File: config.mk
export PLATFORM = asap7
export DESIGN_NAME = framebuffer_controller
export DESIGN_NICKNAME = d
export VERILOG_FILES = /design/src/rtl/framebuffer_controller_pkg.sv /design/src/rtl/framebuffer_controller_arbiter.sv /design/src/rtl/framebuffer_controller.sv
export SDC_FILE = /design/constraint.sdc
export NUM_CORES = 1
export LEC_CHECK = 0
export BUFFER_PORTS_ARGS = -buffer_cell BUFx2_ASAP7_75t_R
export CORE_ASPECT_RATIO = 1.5
export CORE_MARGIN = 1
export CORE_UTILIZATION = 53
export CORNER = TC
export CTS_BUF_LIST = BUFx16f_ASAP7_75t_R
export DETAILED_ROUTE_END_ITERATION = 8
export PLACE_DENSITY = 0.87
export SLEW_MARGIN = 20
export SYNTH_ARGS = -nofsm -noshare
export SYNTH_HDL_FRONTEND = slang
export SYNTH_SLANG_ARGS = --single-unit
export TNS_END_PERCENT = 100
File: constraint.sdc
# times in ps, capacitances in fF
create_clock -name i_clk -period 721 [get_ports i_clk]
set_input_delay 72.1 -clock i_clk [delete_from_list [all_inputs] [get_ports i_clk]]
set_output_delay 72.1 -clock i_clk [all_outputs]
set_load 2 [all_outputs]
File: src/rtl/framebuffer_controller_pkg.sv
// Shared definitions for the frame buffer controller: state encodings and the
// default display geometry, which must stay in step with display_driver.
package framebuffer_controller_pkg;

  localparam int FB_DEF_ROWS    = 8;
  localparam int FB_DEF_COLUMNS = 32;
  localparam int FB_DEF_DATA_W  = 24;

  typedef enum logic [1:0] {
    FB_IDLE      = 2'd0,
    FB_FLIP_WAIT = 2'd1,
    FB_CLEAR     = 2'd2
  } fb_state_t;

endpackage

File: src/rtl/framebuffer_controller_arbiter.sv
// Two-way round-robin arbiter for the shared BRAM write port.
// Grants are combinational; last_grant advances on every transfer.
module fb_rr_arbiter (
  input  logic i_clk,
  input  logic i_rst,
  input  logic i_en,
  input  logic i_valid0,
  input  logic i_valid1,
  output logic o_grant0,
  output logic o_grant1
);

  logic r_last_grant;

  // On a tie the requester that was not served last wins.
  assign o_grant0 = i_en & i_valid0 & (~i_valid1 | r_last_grant);
  assign o_grant1 = i_en & i_valid1 & (~i_valid0 | ~r_last_grant);

  always_ff @(posedge i_clk or negedge i_rst) begin
    if (!i_rst) begin
      r_last_grant <= 1'b1;
    end else if (o_grant0) begin
      r_last_grant <= 1'b0;
    end else if (o_grant1) begin
      r_last_grant <= 1'b1;
    end
  end

endmodule

File: src/rtl/framebuffer_controller.sv
// Double-buffered frame memory controller: arbitrated back-bank writes,
// flip synchronised to the driver's safe_flip window, and optional back-bank clear.
module framebuffer_controller
  import framebuffer_controller_pkg::*;
#(
  parameter int rows       = FB_DEF_ROWS,
  parameter int columns    = FB_DEF_COLUMNS,
  parameter int data_width = FB_DEF_DATA_W,
  localparam int RW    = $clog2(rows),
  localparam int CW    = $clog2(columns),
  localparam int AW    = RW + CW,
  localparam int DEPTH = rows * columns
) (
  input  logic                  i_clk,
  input  logic                  i_rst,
  input  logic [RW-1:0]         i_row,
  input  logic [CW-1:0]         i_column,
  input  logic                  i_safe_flip,
  output logic [AW:0]           o_rd_addr,
  output logic                  o_front_bank,
  input  logic                  i_req0_valid,
  input  logic                  i_req1_valid,
  output logic                  o_req0_ready,
  output logic                  o_req1_ready,
  input  logic [AW-1:0]         i_req0_addr,
  input  logic [AW-1:0]         i_req1_addr,
  input  logic [data_width-1:0] i_req0_data,
  input  logic [data_width-1:0] i_req1_data,
  output logic                  o_wr_en,
  output logic [AW:0]           o_wr_addr,
  output logic [data_width-1:0] o_wr_data,
  input  logic                  i_flip_req,
  input  logic                  i_clear_on_flip,
  input  logic                  i_clear_req,
  output logic                  o_busy,
  output logic                  o_flip_done
);

  localparam logic [AW-1:0] LAST_CNT = AW'(DEPTH - 1);

  fb_state_t             r_state;
  logic                  r_front_bank;
  logic                  r_clr_latch;
  logic [AW-1:0]         r_cnt;
  logic                  r_wr_en;
  logic [AW:0]           r_wr_addr;
  logic [data_width-1:0] r_wr_data;
  logic                  r_flip_done;

  logic w_arb_en;
  logic w_gnt0;
  logic w_gnt1;

  // No transfer may share a cycle with the IDLE exit, so block on pending commands.
  assign w_arb_en = (r_state == FB_IDLE) & ~i_flip_req & ~i_clear_req;

  fb_rr_arbiter u_arb (
    .i_clk    (i_clk),
    .i_rst    (i_rst),
    .i_en     (w_arb_en),
    .i_valid0 (i_req0_valid),
    .i_valid1 (i_req1_valid),
    .o_grant0 (w_gnt0),
    .o_grant1 (w_gnt1)
  );

  assign o_req0_ready = w_gnt0;
  assign o_req1_ready = w_gnt1;
  assign o_rd_addr    = {r_front_bank, i_row, i_column};
  assign o_front_bank = r_front_bank;
  assign o_wr_en      = r_wr_en;
  assign o_wr_addr    = r_wr_addr;
  assign o_wr_data    = r_wr_data;
  assign o_busy       = (r_state != FB_IDLE);
  assign o_flip_done  = r_flip_done;

  always_ff @(posedge i_clk or negedge i_rst) begin
    if (!i_rst) begin
      r_state      <= FB_IDLE;
      r_front_bank <= 1'b0;
      r_clr_latch  <= 1'b0;
      r_cnt        <= '0;
      r_wr_en      <= 1'b0;
      r_wr_addr    <= '0;
      r_wr_data    <= '0;
      r_flip_done  <= 1'b0;
    end else begin
      r_wr_en     <= 1'b0;
      r_flip_done <= 1'b0;

      if (w_gnt0) begin
        r_wr_en   <= 1'b1;
        r_wr_addr <= {~r_front_bank, i_req0_addr};
        r_wr_data <= i_req0_data;
      end else if (w_gnt1) begin
        r_wr_en   <= 1'b1;
        r_wr_addr <= {~r_front_bank, i_req1_addr};
        r_wr_data <= i_req1_data;
      end

      case (r_state)
        FB_IDLE: begin
          if (i_flip_req) begin
            r_state     <= FB_FLIP_WAIT;
            r_clr_latch <= i_clear_on_flip;
          end else if (i_clear_req) begin
            r_state <= FB_CLEAR;
            r_cnt   <= '0;
          end
        end
        FB_FLIP_WAIT: begin
          if (i_safe_flip) begin
            r_front_bank <= ~r_front_bank;
            r_flip_done  <= 1'b1;
            r_cnt        <= '0;
            r_state      <= r_clr_latch ? FB_CLEAR : FB_IDLE;
          end
        end
        FB_CLEAR: begin
          r_wr_en   <= 1'b1;
          r_wr_addr <= {~r_front_bank, r_cnt};
          r_wr_data <= '0;
          // Wrap on DEPTH-1 so non-power-of-two geometries never clear past the bank.
          if (r_cnt == LAST_CNT) begin
            r_cnt   <= '0;
            r_state <= FB_IDLE;
          end else begin
            r_cnt <= r_cnt + 1'b1;
          end
        end
        default: r_state <= FB_IDLE;
      endcase
    end
  end

endmodule

==> After elaboration in Yosys (flattened, before gate mapping) <==
Cells that the tools add are included.
{ "totals": {"input_bits": 80, "regBits": 48, "output_inout_bits": 48, "word_cells": 65} }
{ "op_classes": {"n_mux": 24, "n_addsub": 1, "n_reduce_logical": 9, "n_eq_ne": 8, "bitwise": 14} }
{ "op_table": {"columns": ["op", "n"], "rows": [
  ["$mux 24", 3],
  ["$mux 8", 4],
  ["$mux 9", 3],
  ["$pmux 8 s3", 1],
  ["$mux 2", 5],
  ["$add 8x1->8 const B", 1],
  ["$eq 8x8->1 const B", 1],
  ["$ne 2x2->1 const B", 4],
  ["$mux 1", 7],
  ["$and 1x1->1", 6],
  ["$not 1->1", 6],
  ["$pmux 2 s3", 1],
  ["$reduce_bool 3->1", 2],
  ["$reduce_and 2->1", 2],
  ["$reduce_and 4->1", 1],
  ["$reduce_bool 2->1", 2],
  ["$ne 3x3->1 const B", 1],
  ["$reduce_and 3->1", 1],
  ["$eq 2x1->1 const B", 1],
  ["$eq 2x2->1 const B", 1],
  ["$logic_not 2->1", 1],
  ["$or 1x1->1", 2]
]} }

==> Depth between registers and ports, before layout <==
Gate-level depths: netlist of run 1.
{ "logic_depth": {"word_depth": 8, "ltp_mapped": 7, "depth_no_buf": 5} }

==> Cells and area by module <==
Synthesis of run 1 repeated with hierarchy kept, for this count alone.
{ "unflattened": {"cells_unflattened": 315, "hier_area_um2": 41.393} }
{ "by_module_without_submodules": {"columns": ["module", "cells_each", "area_per_inst_um2", "n_inst", "seq_area_each_um2"], "rows": [
  ["framebuffer_controller", 306, 40.328, 1, 17.817],
  ["fb_rr_arbiter", 9, 1.064, 1, 0.379]
]} }

==> Least setup slack after synthesis of run 1 <==
No wires, ideal clock.
{ "synth_timing": {"path_kind": "reg2out", "from": "register r_state[1]", "to": "output o_req0_ready", "n_path_buf": 2, "stages_incl_launch_ff": 7, "t_required_ps": 648.9, "t_arrival_ps": 211.1, "slack_ps": 437.8, "cell_sequence": "DFFASRHQNx1 -> AND2x4 -> INVx4 -> OR4x1 -> BUFx6f -> INVx4 -> BUFx4f"} }
{ "synth_between": {"elab_chain_cells": 5} }
{ "synth_rtl": {"columns": ["element", "line", "text"], "rows": [
  ["from (decl)", "framebuffer_controller.sv:41", "fb_state_t r_state;"],
  ["from (signal assigned)", "framebuffer_controller.sv:116", "r_state <= r_clr_latch ? FB_CLEAR : FB_IDLE;"],
  ["$logic_not 2->1", "framebuffer_controller.sv:55", "assign w_arb_en = (r_state == FB_IDLE) & ~i_flip_req & ~i_clear_req;"],
  ["$and 1x1->1 (2 in a row)", "framebuffer_controller.sv:55", null],
  ["$and 1x1->1 (2 in a row)", "framebuffer_controller_arbiter.sv:16", "assign o_grant0 = i_en & i_valid0 & (~i_valid1 | r_last_grant);"],
  ["to (decl)", "framebuffer_controller.sv:23", "output logic o_req0_ready,"]
]} }
Every way passes these cells.

==> Worst setup path in the final report of run 1 <==
{ "layout_timing": {"from": "register r_state[0]", "to": "output o_req0_ready"} }
The elaborated chain is that of the path after synthesis.

==> run_results.csv, run 1 <==
group,metric,value,unit
run_status,status,"finished, final reports clean",
yosys,synth.distinct_cells,32,
clocking,cts_buffer_depth,2,
critical_path,critPathBufInv,3,
clocking,hold_buffers,0,
drt,postRouteAntennaNets,0,
hold_path,hold_depth,2,
place,gp_congestion,0.534,
critical_path,cp-endpoint,"o_req0_ready",
critical_path,crit_chain,"AND2x4 > INVx4 > OR4x1 > INVx4 > BUFx2",
run,maxCapViolCount,0,
global_route,grt_max_degree,49,
clocking,clock_latency,41,ps
critical_path,setup.worst_path.end_class,"output port",
yosys,syn_area,37.9,µm²
clocking,postCtsSetupRepairBufs,0,
critical_path,crit_type,"reg2out",
yosys,synth_most_common_cell,"INVx1",
timing,grt_setup_unrepaired,"no",
yosys,synth_cells,257,
drt,m3WireLength,459,µm
critical_path,arrival,389,ps
critical_path,crit_path_start,"r_state[0]",
clocking,cts_max_level,2,
cells_and_area,drive_above_1_share,0.401,
cells_and_area,fill_cells,369,
yosys,ys_ff_latch,48,
yosys,seq_area_frac_synth,0.480,
timing,setup_viol_count_final,0,
timing,tightest_slew,212,ps
yosys,synth_commonest_cells,"49 x INVx1, 48 x DFFASRHQNx1, 28 x AND3x1",
timing,period_needed,461,ps
drt,vias,3109,
place,dpl_worst_slack,313,ps
pwr,powerDensity,7600,nW/µm²
global_route,grt_pass1_vias,3095,
yosys,synth_flop_cell,"DFFASRHQNx1",
critical_path,path_common_cell,"INVx4",
critical_path,crit_path_max_fanout,27,
drt,dr_wl_m4,91,µm
critical_path,slowest_delay,103,ps
timing,finClkSkew,2.51,ps
cells_and_area,nets,480,
critical_path,critPathRequiredTime,649,ps
drt,m2_length,277,µm
drt,vias_per_cell,6.52,
clocking,cts_tree,"built",
yosys,avgSynthCellArea,0.148,µm²
die,initial_core_util,0.539,
timing,fin_ws,260,ps
place,portBuffers,111,
critical_path,rr_startpoint,"r_state[0]",
timing,drv_slew,0,
timing,slew-limit-headroom,0.338,
drt,drc,0,
drt,drtIter0Drc,73,
critical_path,crit_family,"simple AND/OR/NAND/NOR gates",
cells_and_area,antenna_cells,0,
pwr,ir_worst_vdd,2.19,mV
yosys,synth_top_area_frac,0.480,
yosys,synth_top_cell_by_area,"DFFASRHQNx1",
place,dp.cells,469,
critical_path,rr_worst_depth,5,
place,dp_hpwl,688,µm
clocking,ctsResizeCount,0,
clocking,cts_root_buf,"BUFx16f",
critical_path,r2r-end,"o_wr_data[3]",
timing,fin_tns_setup,0,ps
timing,hold_violations,0,
yosys,synth.yosys.warnings,1,
yosys,synth.area.top_cells,"DFFASRHQNx1 48%, AND3x1 6.5%, AO221x1 6.2%",
drt,drtPass1Iterations,4,
global_route,gr-total-overflow,0,
critical_path,crit_cells,5,
clocking,numCtsBuffers,5,
cells_and_area,final_core_util,0.712,
global_route,grtUsageTotal,0.101,
cells_and_area,instances_no_fill,477,
pwr,p_leak,33.4,nW
die,rows,38,
drt,routed_wl,892,µm
timing,max_freq,2.17,GHz
clocking,path_clk_slew,11,ps
die,core,70.4,µm²
critical_path,worstSetupStartpointType,"flop",
die,die_height,12.4,µm
die,ios,128,
hold_path,hold_class,"in2reg",
die,die_w,8.91,µm
global_route,grt_pass1_wl,1410,µm
critical_path,cpMaxStageDelayCell,"OR4x1",
yosys,ys_async_sr_fraction,1.00,
die,dieArea,110,µm²
drt,wl_per_cell,1.87,µm
timing,timing.final.crit_share,0.640,
cells_and_area,syn_to_final_growth,32.1,%
critical_path,rrSetupSlack,343,ps
clocking,cts.sinks,48,
[sequential cells by signal, indices dropped and copies added, names as in the netlist]
register	cells
u_arb.r_last_grant	1
o_front_bank	1
o_wr_data	24
o_flip_done	1
r_state	2
r_cnt	8
o_wr_en	1
o_wr_addr	9
r_clr_latch	1
[kinds of logic (layout without fill, tap and decap cells)]
| group | after synthesis | after routing | share of synthesized area |
|---|---|---|---|
| flops | 48 | 48 | 0.480 |
| xor+xnor | 1 | 1 | 0.00423 |
| simple gates | 68 | 68 | 0.166 |
| buf+inv | 73 | 170 | 0.112 |
| compound gates | 66 | 66 | 0.236 |
| other cells | 1 | 48 | 0.00115 |
[stage by stage]
step	total power, W	cell area [µm²]	hold WS [ps]
after detailed placement	0.000303	48.3	61.9
after global placement	0.000301	48.3	61.4
after floorplan	0.000258	40.0	45.4
after CTS	0.000381	50.1	53.2
final	0.000381	50.1	53.5
after global routing	0.000394	50.1	52.0
[cell usage in the layout, fill, tap and decap left out]
master       netlist  routed
INVx4              2       2
AO22x1             6       6
AOI211x1           3       3
OAI21x1            4       4
AO21x1             7       7
AO32x1             2       2
BUFx16f            0       5
OR4x1              3       3
AO22x2             1       1
AOI21x1            3       3
AND3x1            28      28
NAND2x1            4       4
TIEHIx1            1      48
NOR2x2             1       1
NOR3x1             1       1
XNOR2x2            1       1
OR2x2              3       3
AND2x2            11      11
DFFASRHQNx1       48      48
INVx1             49      51
OR5x1              1       1
BUFx2             17     111
AO221x1           16      16
NOR2x1             5       5
OR3x1              7       7
INVx2              0       1
OA211x2            3       3
AO222x2            6       6
AND2x4             1       1
AND5x1             3       3
AO221x2           10      10
OA21x2             5       5
[report_power, final]
part | switching [W] | internal (W)
logic | 0.0000914 | 0.0000819
clock network | 0.0000293 | 0.0000488
registers | 0.0000176 | 0.000112
[routing by layer]
layer,track usage,up-vias,part of all wire
M6,0.00178,0,0
M5,0.0466,6,0.072
M2,0.197,1628,0.31
M4,0.0282,78,0.10
M1,-,1141,-
M7,0,-,0
M3,0.220,256,0.51
[final cells by class]
class                           count  area (µm²)  area share
Clock buffer                        5        1.60      0.0320
Clock inverter                      3       0.146     0.00291
Inverter                           51        2.32      0.0463
Multi-Input combinational cell    135        15.4       0.308
Sequential cell                    48        18.2       0.363
Tap cell                           76        2.22      0.0442
Tie cell                           48        2.10      0.0419
Timing Repair Buffer              111        8.09       0.162
[worst min-delay path by stage]
stage	from	to
5_1_grt	i_clear_on_flip	r_clr_latch
4_1_cts	i_clear_on_flip	r_clr_latch
3_5_place_dp	r_cnt[4]	r_cnt[4]
6_report	i_clear_on_flip	r_clr_latch
2_1_floorplan	i_rst	u_arb.r_last_grant
3_3_place_gp	r_cnt[4]	r_cnt[4]
(Power assumes the default switching activity.)
==> run 2, diff against run 1 <==
Settings changed: CORE_UTILIZATION 53 to 45, PLACE_DENSITY 0.87 to 0.79.
Clock period 721 ps to 370 ps, I/O delays scaled along.
==> run 2 against run 1 <==
Design area is 1.1% higher. Sequential power is 91% higher. Final cell count increased by 2.1%. Non-clock buffer count is 4 higher. Worst setup slack worse by 200 ps. First-iteration DRC count is 21% higher. Register-to-register slack lost 260 ps. Clock skew decreased by 0.28 ps. Flip-flop and latch count unchanged. Die area rose by 14%. Power increased by 95%. Wire length shrank 1.6%.
==> run_results.csv, run 2 (synthesis results as in run 1) <==
group,metric,value,unit
die,core,82.5,µm²
die,die_height,13.2,µm
run_status,status,"finished, final reports clean",
clocking,numCtsBuffers,5,
cells_and_area,final_cell_mix,"111 x BUFx2, 50 x INVx1, 48 x DFFASRHQNx1, 48 x TIEHIx1, 28 x AND3x1",
timing,max_freq,3.23,GHz
cells_and_area,final_common_cell,"BUFx2",
clocking,ctsResizeCount,0,
hold_path,hold_class,"in2async",
drt,drtPass1Iterations,5,
die,die_w,9.50,µm
clocking,postCtsSetupRepairBufs,0,
critical_path,crit_path_max_fanout,24,
clocking,cts_max_level,2,
global_route,gr-total-overflow,0,
drt,vias,3064,
cells_and_area,largest_register_ffs,24,
clocking,cts_tree,"built",
drt,postRouteAntennaNets,0,
critical_path,worstSetupStartpointType,"flop",
global_route,grt_max_degree,29,
critical_path,crit_path_start,"r_state[1]",
timing,setup_viol_count_final,0,
die,rows,41,
critical_path,cpMaxStageDelayCell,"DFFASRHQNx1",
timing,grt_setup_unrepaired,"no",
pwr,ir_worst_vdd,4.17,mV
run,maxCapViolCount,0,
critical_path,critPathBufInv,3,
timing,drv_slew,0,
critical_path,arrival,273,ps
cells_and_area,syn_to_final_growth,33.6,%
critical_path,rr_startpoint,"r_state[1]",
cells_and_area,antenna_cells,0,
cells_and_area,drive_above_1_share,0.410,
clocking,hold_buffers,0,
cells_and_area,instances_no_fill,487,
die,dieArea,126,µm²
place,dp_hpwl,692,µm
clocking,cts_root_buf,"BUFx16f",
drt,drtIter0Drc,88,
timing,fin_tns_setup,0,ps
critical_path,crit_chain,"AND2x4 > INVx4 > OR4x1 > INVx4 > BUFx2",
clocking,cts_buffer_depth,2,
critical_path,crit_family,"simple AND/OR/NAND/NOR gates",
timing,slew-limit-headroom,0.642,
critical_path,critPathRequiredTime,333,ps
die,initial_core_util,0.460,
clocking,path_clk_slew,11,ps
critical_path,path_common_cell,"INVx4",
place,portBuffers,111,
drt,vias_per_cell,6.29,
pwr,powerDensity,14700,nW/µm²
timing,hold_violations,0,
clocking,clock_latency,40,ps
pwr,p_leak,34.1,nW
place,gp_congestion,0.559,
drt,wl_per_cell,1.80,µm
global_route,grtUsageTotal,0.0859,
critical_path,slowest_delay,80,ps
drt,drc,0,
place,dp.cells,479,
timing,timing.final.crit_share,0.838,
cells_and_area,fill_cells,451,
critical_path,rrSetupSlack,82,ps
timing,finClkSkew,2.23,ps
critical_path,setup.worst_path.end_class,"output port",
critical_path,crit_type,"reg2out",
die,ios,128,
timing,hold_slack,12.6,ps
clocking,cts.sinks,48,
timing,tightest_slew,115,ps
global_route,grt_pass1_wl,1380,µm
timing,period_needed,310,ps
drt,routed_wl,878,µm
cells_and_area,nets,484,
global_route,grt_pass1_vias,3042,
## run 2: cell types whose count changed in the layout (fill, tap and decap cells not counted), sizes merged
cell and delta:
BUF +4
## run 2: report_power, final
part	switching [W]	internal, W
sequential	0.0000298	0.000218
clock	0.0000581	0.0000956
combinational	0.000180	0.000162
## run 2: path summary, 6_finish.rpt
path	depth (start not counted)	endpoint
hold reg to reg	1	r_cnt[4]
min in group i_clk	2	r_clr_latch
setup reg to reg	6	o_wr_data[11]
max in group asynchronous	2	r_state[0]
setup / recovery	5	o_req0_ready
hold / removal	1	o_wr_data[19]
## run 2: area by class of cell
type	instances	area, µm²	area share
Sequential cell	48	18.2	0.359
Clock inverter	3	0.175	0.00345
Tap cell	82	2.39	0.0472
Clock buffer	5	1.60	0.0317
Tie cell	48	2.10	0.0415
Inverter	51	2.32	0.0458
Timing Repair Buffer	115	8.44	0.167
Multi-Input combinational cell	135	15.4	0.305
## run 2: stage by stage
| step | total power (W) | util | setup slack [ps] | instance area [µm²] |
|---|---|---|---|---|
| 5_1_grt | 0.000772 | 0.614 | 51.1 | 50.7 |
| 3_3_place_gp | 0.000590 | 0.592 | 90.8 | 48.9 |
| 2_1_floorplan | 0.000502 | - | 98.2 | 40.0 |
| 3_5_place_dp | 0.000595 | 0.592 | 87.2 | 48.9 |
| 6_report | 0.000744 | 0.614 | 60.1 | 50.7 |
| 4_1_cts | 0.000749 | 0.614 | 61.5 | 50.7 |
## run 2: per-layer routing
layer  vias up  wire length (µm)  GRT usage  share of wire
M3         281               417      0.168           0.47
M4          78               119     0.0354           0.14
M1        1149                 -          -              -
M2        1554               275      0.176           0.31
M6           0                 0          0              0
M5           2                65     0.0458          0.074
M7           -                 0          0              0
